--- src/rtl/fifo_rd_packer.sv ---
// fifo_rd_packer: reads bytes from an upstream FIFO and packs them into LANES-wide words.
//   Optional feature macro: FIFO_RD_PACKER_PARITY_EN adds out_par (per-lane XOR parity).
//   Ports:
//     clk         rising-edge clock
//     rst         asynchronous active-low reset
//     fifo_empty  upstream FIFO empty flag
//     fifo_data   upstream read data, valid one cycle after fifo_rd
//     fifo_rd     read strobe to the upstream FIFO (combinational)
//     flush       single-cycle pulse: emit the partial word
//     out_data    packed word, first byte read in bits [DW-1:0]
//     out_bytes   number of valid lanes in out_data
//     out_valid   out_data/out_bytes valid
//     out_ready   downstream accepts when high with out_valid
//     out_par     (parity build only) bit i = XOR of lane i of out_data
module fifo_rd_packer #(
    parameter int DW    = 8,
    parameter int LANES = 4
) (
    input  logic                clk,
    input  logic                rst,
    input  logic                fifo_empty,
    input  logic [DW-1:0]       fifo_data,
    output logic                fifo_rd,
    input  logic                flush,
    output logic [DW*LANES-1:0] out_data,
    output logic [3:0]          out_bytes,
    output logic                out_valid,
    input  logic                out_ready
`ifdef FIFO_RD_PACKER_PARITY_EN
    ,output logic [LANES-1:0]   out_par
`endif
);
    localparam int         IW = (LANES > 1) ? $clog2(LANES) : 1;
    localparam logic [3:0] LN = 4'(LANES);

    typedef enum logic {FILL, OUT} state_t;

    state_t                      state;
    logic [3:0]                  req_cnt;
    logic [3:0]                  cap_cnt;
    logic                        rd_q;
    logic                        flush_pend;
    logic [LANES-1:0][DW-1:0]    lanes;
    logic                        last;

    // Reads are strictly one-cycle latency, so req_cnt == cap_cnt + rd_q always holds.
    assign fifo_rd   = (state == FILL) && !fifo_empty && (req_cnt < LN) && !flush_pend && rst;
    assign last      = rd_q && (cap_cnt == LN - 4'd1);
    assign out_data  = lanes;
    assign out_valid = (state == OUT);

    always_ff @(posedge clk or negedge rst) begin
        if (!rst) begin
            state      <= FILL;
            req_cnt    <= '0;
            cap_cnt    <= '0;
            rd_q       <= 1'b0;
            flush_pend <= 1'b0;
            lanes      <= '0;
            out_bytes  <= '0;
        end else begin
            rd_q <= fifo_rd;
            if (fifo_rd)
                req_cnt <= req_cnt + 4'd1;
            if (rd_q) begin
                lanes[cap_cnt[IW-1:0]] <= fifo_data;
                cap_cnt                <= cap_cnt + 4'd1;
            end
            if (state == FILL) begin
                // A completing word wins over any flush arriving with its last byte.
                if (last) begin
                    state     <= OUT;
                    out_bytes <= LN;
                end else if (flush_pend && !rd_q) begin
                    state     <= OUT;
                    out_bytes <= cap_cnt;
                end else if (flush && (rd_q || (cap_cnt != 4'd0 && fifo_rd))) begin
                    // A read is in flight (or being issued): wait for its byte first.
                    flush_pend <= 1'b1;
                end else if (flush && cap_cnt != 4'd0) begin
                    state     <= OUT;
                    out_bytes <= cap_cnt;
                end
            end else if (out_ready) begin
                state      <= FILL;
                req_cnt    <= '0;
                cap_cnt    <= '0;
                flush_pend <= 1'b0;
                lanes      <= '0;
                out_bytes  <= '0;
            end
        end
    end

`ifdef FIFO_RD_PACKER_PARITY_EN
    genvar i;
    for (i = 0; i < LANES; i++) begin : g_par
        assign out_par[i] = ^lanes[i];
    end
`endif
endmodule
--- config.mk ---
export PLATFORM = ihp-sg13g2
export DESIGN_NAME = fifo_rd_packer
export DESIGN_NICKNAME = d
export VERILOG_FILES = /design/src/rtl/fifo_rd_packer.sv
export SDC_FILE = /design/constraint.sdc
export NUM_CORES = 1
export LEC_CHECK = 0
export BUFFER_PORTS_ARGS = -buffer_cell sg13g2_buf_2
export CORE_UTILIZATION = 53
export CTS_CLUSTER_SIZE = 8
export DETAILED_ROUTE_END_ITERATION = 7
export PLACE_DENSITY = 0.8
export RECOVER_POWER = 50
export SLEW_MARGIN = 20
export SYNTH_ARGS = -nofsm -noshare
export SYNTH_HDL_FRONTEND = slang
export SYNTH_SLANG_ARGS = --single-unit
--- constraint.sdc ---
create_clock -name clk -period 1.45 [get_ports clk]
set_clock_uncertainty 0.2 [all_clocks]
set_input_delay 0.0725 -clock clk [delete_from_list [all_inputs] [get_ports clk]]
set_output_delay 0.0725 -clock clk [all_outputs]
set_load 0.02 [all_outputs]
## After elaboration in Yosys (flattened, before gate mapping)

Cells that the tools add are included.

| storage, ports and cells | value |
|---|---|
| logic and storage cells | 69 |
| output and inout bits | 38 |
| register bits after elaboration | 47 |
| input bits | 13 |

| operators by class | value |
|---|---|
| mux-type cells | 29 |
| bitwise gates (word level) | 1 |
| reduce and logical (&&, ||, !) cells | 19 |
| add/subtract/negate cells | 2 |
| magnitude comparators | 3 |
| equality and inequality tests | 5 |

Operators with widths:

| kind | count |
|---|---|
| $mux 32 | 3 |
| $mux 4 | 12 |
| $bwmux 32 | 1 |
| $demux 8 s2 | 1 |
| $mux 1 | 11 |
| $logic_and 1x1->1 | 10 |
| $add 4x1->4 const B | 2 |
| $mux 8 | 1 |
| $reduce_bool 4->1 | 2 |
| $ne 2x2->1 const B | 3 |
| $eq 4x2->1 const B | 1 |
| $lt 4x3->1 const B | 1 |
| $ne 4x4->1 const B | 1 |
| $reduce_and 4->1 | 1 |
| $logic_not 1->1 | 3 |
| $lt 2x3->1 const B | 1 |
| $reduce_and 3->1 | 1 |
| $ge 2x1->1 const B | 1 |
| $reduce_bool 2->1 | 1 |
| $logic_or 1x1->1 | 1 |
| $not 1->1 | 1 |

## Depth between registers and ports, before layout

Gate-level depths: netlist (run 1).

| logic depth | value |
|---|---|
| word-level depth | 12 |
| mapped depth | 7 |

## Worst setup path after synthesis (run 1)

OpenSTA, ideal clock, no wires.

| timing path | value |
|---|---|
| path kind | register to register |
| from | register state, in the netlist out_valid |
| to | register req_cnt[1] |
| library setup time | 0.122 ns |
| slack | 0.197 ns |
| cell stages (with the launch flop) | 7 |
| period minus slack after synthesis | 1.253 ns |
| path buffers | 0 |
| arrival time | 0.931 ns |
| path through | dfrbpq_1 -> nor2_1 -> nand4_1 -> inv_1 -> nand2_1 -> xor2_1 -> nor2_1 |

| on the way | value |
|---|---|
| longest elaborated chain between the ends | 8 |

Ends and longest elaborated chain:

| element | line | source |
|---|---|---|
| from (decl) | 38 | `state_t state;` |
| from (signal assigned) | 54 | `state <= FILL;` |
| from (signal assigned) | 72 | `state <= OUT;` |
| from (signal assigned) | 75 | `state <= OUT;` |
| $not 1->1 (*) | n/a |  |
| $logic_and 1x1->1 (*) (4 in series) | 47 | `assign fifo_rd = (state == FILL) && !fifo_empty && (req_cnt < LN) && !flush_pend && rst;` |
| net fifo_rd | 23 | `output logic fifo_rd,` |
| $mux 4 (*) | 63 | `if (fifo_rd)` |
| $mux 4 | 84 | `end else if (out_ready) begin` |
| $mux 4 (*) | 69 | `if (state == FILL) begin` |
| to (signal assigned) | 64 | `req_cnt <= req_cnt + 4'd1;` |
| to (decl) | 39 | `logic [3:0] req_cnt;` |

The timed path passes the listed nets; every way through them passes the cells marked *.
A chain may end at the register's enable or synchronous reset.

## Worst setup path after layout (run 1)

| timing path | value |
|---|---|
| from | input rst |
| to | output fifo_rd |

| on the way | value |
|---|---|
| longest elaborated chain between the ends | 1 |

Ends and longest elaborated chain:

| element | line | source |
|---|---|---|
| from (decl) | 20 | `input logic rst,` |
| $logic_and 1x1->1 | 47 |  |
| to (decl) | 23 |  |

Every way passes these cells.

==> flow_summary.ini, run 1 <==
[outcome]
status = finished clean

[worst_setup_path]
crit_start = rst
timing.critical_path.to_type = primary output
ff_to_ff_start = out_valid$_DFF_PN0_
crit_arrival_ns = 1.13
timing.critical_path.fanout_max = 8
required_ns = 1.18
start_kind = input port
critical_path_class = input port to primary output

[hold_path]
min_from = out_data[24]$_DFF_PN0_
hp-class = register to register

[synth]
post-synth-top-area-cell = sg13g2_dfrbpq_1
yosysUniqueCellTypes = 24
average_size_of_a_mapped_cell_um2 = 17.1
synth-seq-area-share = 0.615
synth_top_area_share = 0.615
synth_xor_xnor_area_share = 0.0155
yosys-mux-area-fraction = 0
syn_nets = 232
syn-instance-count = 219
post_synth_and_or_nand_nor_area_fraction = 0.212
compound_cell_area_share_of_the_yosys_netlist = 0.119
ys_top_cells_by_area = sg13g2_dfrbpq_1, sg13g2_nand2_1, sg13g2_a21oi_1
main_combinational_cell_family_by_area_after_synthesis = simple AND/OR/NAND/NOR gates
synth_seq_cells = 47
synth-warning-count = 1
syn_area_um2 = 3740

[clock_network]
number_of_clock_buffers_inserted_by_tritoncts = 9
cts-root-to-sink-buffers = 2
clkTransAtPathRegs_ns = 0.04
clk_latency_ns = 0.23
number_of_buffers_inserted_by_post_cts_setup_repair = 0
cts-htree-levels = 3
tritoncts = done
clock_sinks = 47
cts_root_buf = sg13g2_buf_4

[sta]
slew-limit-headroom = 0.861
post-route-period-util = 0.969
final-setup-viol-count = 0
timing_hold_violations_final = 0
setup_total_negative_slack_ns = 0
drv_fanout = 0
fmaxAchievable_mhz = 711
worst-slew-pin-transition_ns = 0.348
slew_violations = 0
fin_crit_ns = 1.41
unrepaired_setup_endpoints_after_global_routing = false
hold_ws_ns = 0.0963

[pwr]
net-switching-power_uw = 831
power_frac_seq = 0.647
cellInternalPower_uw = 2610
max-vdd-ir-drop_mv = 4.80
power.share.clock = 0.146
netSwitchingFraction = 0.242
leakage_uw = 0.152
design_power_total_uw = 3440
powerDensity_nw_per_um2 = 764
combinationalPowerShare = 0.208

[final_layout]
diodes = 0
stdcell_count = 299
storage_element_area_um2 = 2300
fin_nets = 313
area_of_the_multi_input_gates_um2 = 1300
final_layout_size_suffix_gt1_frac = 0.0836
layout.cells.most_common_list = sg13g2_nand2_1, sg13g2_buf_1, sg13g2_dfrbpq_1
fillerInstances = 351
leading_cell_type_in_the_layout_fill_and_taps_excluded = sg13g2_nand2_1
syn2layout_area_growth_pct = 20.2

[place]
gpl.final_weighted_congestion = 0.471
io_buffer_count = 50
detailedPlacementHpwl_um = 5490
numPlacedInstances = 277

[flow_run]
maxCapViolations = 0

[global_route]
grt_antenna_before_repair = 0
first_pass_grt_wire_length_um = 11600
number_of_global_route_vias_before_repair = 1751
grt_util_all_layers = 0.0747
grt_max_degree = 9
globalRouteOverflowTotal = 0

[routing]
wl_metal2_um = 3740
drt_drc_violations_left = 0
vias_per_cell = 5.86
topRoutingLayerUsed = Metal4
route.vias.total = 1753
metal4RoutedLength_um = 240
detailed_routing_iterations_pass_1 = 4
ant_nets = 0
totalWireLength_um = 7210
detail_route.iter0.violations = 115
metal3WireLength_um = 3230
route.detailed.wl_per_inst_um = 24.1

[floorplan]
die_height_um = 119
design.portCount = 51
start_util = 0.565
num_tap_cells = 0
num_rows = 21
chipWidth_um = 119
floorplan.die_area_um2 = 14200
coreArea_um2 = 6630
==> critical path, cell delays in order <==
cell and delay, ns:
sg13g2_dlygate4sd3_1 0.34, sg13g2_buf_2 0.14, sg13g2_nand4_1 0.24, sg13g2_inv_1 0.19
sg13g2_buf_2 0.14
==> power by group through the flow <==
| stage | clock, uW | sequential (uW) | combinational, uW |
|---|---|---|---|
| floorplan | 0 | 2340 | 348 |
| global placement | 0 | 2250 | 732 |
| detailed placement | 0 | 2250 | 748 |
| CTS | 512 | 2230 | 771 |
| global route | 552 | 2240 | 796 |
| finish | 501 | 2220 | 713 |
==> area by class of cell <==
cell class | count | share of cell area
flip-flops and latches | 47 | 0.512
multi-input cells | 153 | 0.288
clock inverters | 1 | 0.00121
clock buffers | 9 | 0.0290
inverters | 10 | 0.0121
repair buffers | 79 | 0.157
==> cell usage after synthesis <==
library cell	count
sg13g2_o21ai_1	6
sg13g2_a22oi_1	1
sg13g2_nand2_1	69
sg13g2_nor2b_1	2
sg13g2_nand2b_1	6
sg13g2_nor3_2	1
sg13g2_or4_1	1
sg13g2_nand3b_1	1
sg13g2_and3_1	1
sg13g2_nand4_1	1
sg13g2_buf_4	1
sg13g2_or2_1	2
sg13g2_xnor2_1	3
sg13g2_a21oi_2	1
sg13g2_a21oi_1	39
sg13g2_and2_1	2
sg13g2_a21o_1	1
sg13g2_inv_1	10
sg13g2_nand3_1	4
sg13g2_xor2_1	1
sg13g2_buf_8	1
sg13g2_buf_1	7
sg13g2_dfrbpq_1	47
sg13g2_nor2_1	11
==> through the flow <==
step                utilization  worst slack (ns)  area, um^2
finish                    0.678            0.0445        4500
global route              0.678            0.0129        4500
CTS                       0.691            0.0612        4580
detailed placement        0.641             0.178        4250
global placement          0.641             0.220        4250
floorplan                     -             0.197        3740
==> state kept, by name (all words and copies together) (netlist names) <==
register    flops
out_data       32
cap_cnt         4
out_bytes       4
req_cnt         4
flush_pend      1
out_valid       1
rd_q            1
==> kinds of logic after synthesis <==
| family | after synthesis |
|---|---|
| simple gates | 101 |
| buf+inv | 19 |
| compound gates | 48 |
| xor+xnor | 4 |
| flops | 47 |
==> routing by layer <==
metal / global-route usage / vias up
Metal5: 0 / -
Metal4: 0.00369 / 0
Metal3: 0.114 / 35
Metal2: 0.191 / 805
Metal1: - / 913
==> final timing paths <==
path | endpoint | slack, ns | cells past startpoint
worst max register to register | out_data[11]$_DFF_PN0_ | 0.14 | 5
worst min-delay path | out_data[24]$_DFF_PN0_ | 0.1 | 2
worst min register to register | out_data[24]$_DFF_PN0_ | 0.1 | 2
min in group asynchronous | flush_pend$_DFFE_PN0P_ | 0.25 | 2
max in group asynchronous | out_data[18]$_DFF_PN0_ | 0.28 | 4
worst max-delay path | fifo_rd | 0.04 | 5
==> timing repair <==
item	CTS	global route
resized for setup	0	0
endpoints found under the hold margin	40	0
hold buffers	12	0
(Power assumes the default switching activity.)
==> inputs of run 2 (changes only) <==
CORE_ASPECT_RATIO = 0.7   (was not set)
SLEW_MARGIN = 5   (was 20)
==> run 2 against run 1 <==
  * Sequential power barely moved
  * Largest power group unchanged
  * Non-clock buffer count is 4 higher
  * Final area increased by 1.2%
  * Critical path depth stayed put
  * Critical endpoint unchanged
  * Utilization decreased by 0.83 points
==> flow_summary.ini, run 2 (synthesis results as in run 1) <==
[final_layout]
fin_nets = 317
layout.cells.most_common_list = sg13g2_nand2_1, sg13g2_buf_1, sg13g2_dfrbpq_1
largest_reg_flops = 32
layout.cell_area.non_filler_um2 = 4550
final_core_utilization = 0.670
fillerInstances = 362
final_layout_size_suffix_gt1_frac = 0.0858
diodes = 0
leading_cell_type_in_the_layout_fill_and_taps_excluded = sg13g2_nand2_1
syn2layout_area_growth_pct = 21.6

[sta]
drv_fanout = 0
slew_violations = 0
fin_crit_ns = 1.37
worst_path_setup_slack_after_routing_ns = 0.0811
unrepaired_setup_endpoints_after_global_routing = false
post-route-period-util = 0.944
final-setup-viol-count = 0
setup_total_negative_slack_ns = 0
slew-limit-headroom = 0.874
fmaxAchievable_mhz = 730
timing_hold_violations_final = 0
worst-slew-pin-transition_ns = 0.316

[routing]
vias_per_cell = 5.95
totalWireLength_um = 7620
route.vias.total = 1802
ant_nets = 0
route.detailed.wl_per_inst_um = 25.1
detailed_routing_iterations_pass_1 = 5
detail_route.iter0.violations = 91
drt_drc_violations_left = 0

[global_route]
grt_util_all_layers = 0.0773
number_of_global_route_vias_before_repair = 1895
globalRouteOverflowTotal = 0
grt_use_metal2 = 0.186
grt_max_degree = 9
groute.layer.metal4.usage = 0
global_route.peak_usage_layer = Metal2
first_pass_grt_wire_length_um = 12000
grt_util_metal3 = 0.129
grt_antenna_before_repair = 0

[floorplan]
die_height_um = 105
num_rows = 18
design.portCount = 51
chipWidth_um = 135
start_util = 0.551
num_tap_cells = 0
coreArea_um2 = 6790
floorplan.die_area_um2 = 14300

[flow_run]
maxCapViolations = 0

[place]
dp_worst_setup_slack_ns = 0.142
gpl.final_weighted_congestion = 0.487
io_buffer_count = 50
placed_inst_area_um2 = 4260
detailedPlacementHpwl_um = 5720

[worst_setup_path]
timing.critical_path.to_type = primary output
crit_arrival_ns = 1.10
timing.critical_path.fanout_max = 7
required_ns = 1.18
crit_path_cell_trace = dlygate4sd3_1, buf_1, nand4_1, inv_1, buf_2
start_kind = input port
slowest_stage = sg13g2_dlygate4sd3_1
critical_path_class = input port to primary output
largest_incremental_delay_on_the_critical_path_ns = 0.34

[clock_network]
tritoncts = done
clkTransAtPathRegs_ns = 0.04
cts_root_buf = sg13g2_buf_4
clock_sinks = 47
cts-root-to-sink-buffers = 2
number_of_clock_buffers_inserted_by_tritoncts = 9
clk_latency_ns = 0.24
cts-htree-levels = 3

[pwr]
max-vdd-ir-drop_mv = 6.01
power_frac_seq = 0.644
netSwitchingFraction = 0.245
design_power_total_uw = 3470
net-switching-power_uw = 850
leakage_uw = 0.159
combinationalPowerShare = 0.212
power.share.clock = 0.144
cellInternalPower_uw = 2620
powerDensity_nw_per_um2 = 763

[outcome]
status = finished clean

[hold_path]
hp-class = register to register
## run 2: changes by cell type in the layout (fill, tap and decap cells not counted)
cell / previous run / this run
sg13g2_buf_1: 53 / 56
sg13g2_buf_2: 14 / 13
sg13g2_buf_8: 0 / 1
sg13g2_dfrbpq_1: 47 / 46
sg13g2_dfrbpq_2: 0 / 1
sg13g2_dlygate4sd3_1: 12 / 13
## run 2: layout make-up
type / instances / area, um^2 / area share
flip-flops and latches: 47 / 2300 / 0.506
multi-input cells: 153 / 1300 / 0.285
repair buffers: 83 / 760 / 0.167
clock buffers: 9 / 131 / 0.0287
inverters: 10 / 54.4 / 0.0120
clock inverters: 1 / 5.44 / 0.00120
## run 2: power by group through the flow
| stage | Sequential [uW] | Clock (uW) | Combinational [uW] |
|---|---|---|---|
| CTS | 2240 | 507 | 775 |
| finish | 2240 | 500 | 737 |
| global placement | 2250 | 0 | 736 |
| detailed placement | 2260 | 0 | 753 |
| floorplan | 2340 | 0 | 348 |
| global route | 2260 | 551 | 817 |
## run 2: worst paths after layout
check                                         endpoint  slack (ns)  cells past startpoint                  from
worst max-delay path                           fifo_rd        0.08                      5                   rst
worst min-delay path              req_cnt[3]$_DFF_PN0_        0.09                      1  req_cnt[3]$_DFF_PN0_
worst max register to register  out_data[27]$_DFF_PN0_        0.09                      5        rd_q$_DFF_PN0_
worst min register to register    req_cnt[3]$_DFF_PN0_        0.09                      1  req_cnt[3]$_DFF_PN0_
max in group asynchronous       out_data[15]$_DFF_PN0_        0.19                      4                   rst
min in group asynchronous       out_data[14]$_DFF_PN0_        0.36                      2                   rst
## run 2: layer usage
metal | part of all wire | vias to the layer above | routed length, um
Metal5 | 0.0011 | - | 8
Metal4 | 0.022 | 3 | 171
Metal3 | 0.48 | 33 | 3630
Metal2 | 0.50 | 849 | 3810
Metal1 | - | 917 | -
## run 2: timing repair
action                                 CTS  global route
setup buffers                            0             1
endpoints found under the hold margin   43             0
setup endpoints to repair                0             2
hold buffers                            13             0
resized for setup                        0             2
## run 2: worst max-delay path: cells and delay by family
family                 cells  cell delay (ns)
buffers and inverters      4             0.83
and+or+nand+nor            1             0.18
## run 2: per-stage QoR
step / instances / hold WS, ns
6_report: 303 / 0.0872
5_1_grt: 303 / 0.0971
4_1_cts: 302 / 0.0860
3_5_place_dp: 279 / 0.0734
3_3_place_gp: 279 / 0.0724
2_1_floorplan: 219 / -0.0305
==> inputs of run 3 (changes only) <==
CORE_MARGIN = 20   (was not set)
==> run 3 against run 2 <==
  * Maximum frequency increased by 0.16%
  * Final area down 1.0%
  * First-iteration DRC count grew 34%
  * Combinational power fell by 2.7%
  * Sequential share of layout area rose by 0.47 points
  * Utilization up 3.2 points
  * Critical path type is now input port to asynchronous set/reset pin
  * Count of clock-buffer cells in the layout did not move
  * Hold slack improved by 0.0025 ns
==> flow_summary.ini, run 3 (synthesis results as in run 1) <==
[routing]
totalWireLength_um = 7700
route.vias.total = 1751
drt_drc_violations_left = 0
metal3WireLength_um = 3500
wl_metal2_um = 4120
metal4RoutedLength_um = 76
ant_nets = 0
detail_route.iter0.violations = 122
vias_per_cell = 5.84
detailed_routing_iterations_pass_1 = 4
route.detailed.wl_per_inst_um = 25.7

[place]
placed_inst_area_um2 = 4260
detailedPlacementHpwl_um = 5860
io_buffer_count = 50
gpl.final_weighted_congestion = 0.522

[global_route]
grt_antenna_before_repair = 0
groute.layer.metal4.usage = 0
grt_max_degree = 9
number_of_global_route_vias_before_repair = 1847
grt_use_metal2 = 0.173
first_pass_grt_wire_length_um = 12000
global_route.peak_usage_layer = Metal2
grt_util_all_layers = 0.0697
globalRouteOverflowTotal = 0
grt_util_metal3 = 0.113

[sta]
final-setup-viol-count = 0
post-route-period-util = 0.943
slew-limit-headroom = 0.861
fmaxAchievable_mhz = 732
setup_total_negative_slack_ns = 0
worst-slew-pin-transition_ns = 0.348
unrepaired_setup_endpoints_after_global_routing = false
slew_violations = 0
fin_crit_ns = 1.37
timing_hold_violations_final = 0
drv_fanout = 0
hold_ws_ns = 0.0897

[flow_run]
maxCapViolations = 0

[outcome]
status = finished clean

[floorplan]
num_tap_cells = 0
coreArea_um2 = 6420
start_util = 0.583
chipWidth_um = 140
die_height_um = 110
num_rows = 17
floorplan.die_area_um2 = 15500
design.portCount = 51

[pwr]
netSwitchingFraction = 0.245
power_frac_seq = 0.651
max-vdd-ir-drop_mv = 9.12
powerDensity_nw_per_um2 = 766
leakage_uw = 0.136
cellInternalPower_uw = 2610
power.share.clock = 0.142
combinationalPowerShare = 0.208
design_power_total_uw = 3450
net-switching-power_uw = 845

[hold_path]
hp-class = register to register
hold_critical_path_depth = 1

[worst_setup_path]
crit_arrival_ns = 1.21
critical_path_class = input port to asynchronous set/reset pin
required_ns = 1.29
worst-r2r-cell-count = 5
start_kind = input port
timing.critical_path.fanout_max = 8
timing.critical_path.to_type = asynchronous set/reset pin

[clock_network]
cts_root_buf = sg13g2_buf_4
clk_latency_ns = 0.22
clkTransAtPathRegs_ns = 0.04
cts-htree-levels = 3
tritoncts = done
number_of_clock_buffers_inserted_by_tritoncts = 9
cts-root-to-sink-buffers = 2
clock_sinks = 47

[final_layout]
syn2layout_area_growth_pct = 20.4
layout.cells.most_common_list = sg13g2_nand2_1, sg13g2_buf_1, sg13g2_dfrbpq_1
largest_reg_flops = 32
layout.cell_area.non_filler_um2 = 4510
fillerInstances = 332
diodes = 0
storage_element_area_um2 = 2300
leading_cell_type_in_the_layout_fill_and_taps_excluded = sg13g2_nand2_1
area_of_the_multi_input_gates_um2 = 1300
fin_nets = 314
final_layout_size_suffix_gt1_frac = 0.0867
## run 3: changes by cell type in the layout (fill, tap and decap cells not counted), sizes merged
cell,delta
dlygate4sd3,-1
buf,-2
## run 3: through the flow
stage / worst slack [ns] / instances / utilization
floorplan: 0.197 / 219 / -
global placement: 0.203 / 278 / 0.664
detailed placement: 0.160 / 278 / 0.664
CTS: 0.118 / 300 / 0.715
global route: 0.0269 / 300 / 0.702
finish: 0.0833 / 300 / 0.702
## run 3: timing repair
action | in CTS | in global routing
endpoints found under the setup margin | 0 | 1
setup buffers | 0 | 0
hold buffers | 12 | 0
endpoints found under the hold margin | 38 | 0
gates resized for setup | 0 | 1
## run 3: layout make-up
cell class              count  share of cell area
multi-input cells         153               0.288
clock buffers               9              0.0290
repair buffers             80               0.159
clock inverters             1             0.00121
inverters                  10              0.0125
flip-flops and latches     47               0.511
## run 3: power by group through the flow
stage / logic [uW] / registers [uW] / clock network, uW
6_report: 717 / 2250 / 489
3_5_place_dp: 742 / 2270 / 0
3_3_place_gp: 718 / 2260 / 0
5_1_grt: 803 / 2270 / 543
2_1_floorplan: 348 / 2340 / 0
4_1_cts: 764 / 2250 / 499
## run 3: path summary, 6_finish.rpt
check	from	end	slack, ns
max in group clk	cap_cnt[1]$_DFF_PN0_	out_bytes[3]$_DFFE_PN0P_	0.14
min	req_cnt[3]$_DFF_PN0_	req_cnt[3]$_DFF_PN0_	0.09
min in group asynchronous	rst	out_data[5]$_DFF_PN0_	0.25
max	rst	out_data[31]$_DFF_PN0_	0.08
max reg2reg	cap_cnt[1]$_DFF_PN0_	out_bytes[3]$_DFFE_PN0P_	0.14
min reg2reg	req_cnt[3]$_DFF_PN0_	req_cnt[3]$_DFF_PN0_	0.09
## run 3: routing by layer
layer / up-vias / share of wire
Metal1: 910 / -
Metal2: 816 / 0.54
Metal3: 25 / 0.45
Metal5: - / 0
Metal4: 0 / 0.0099
## run 3: worst max-delay path: stages
cell	delay, ns
sg13g2_dlygate4sd3_1	0.35
sg13g2_buf_2	0.13
sg13g2_buf_1	0.19
sg13g2_buf_1	0.21
sg13g2_buf_1	0.25
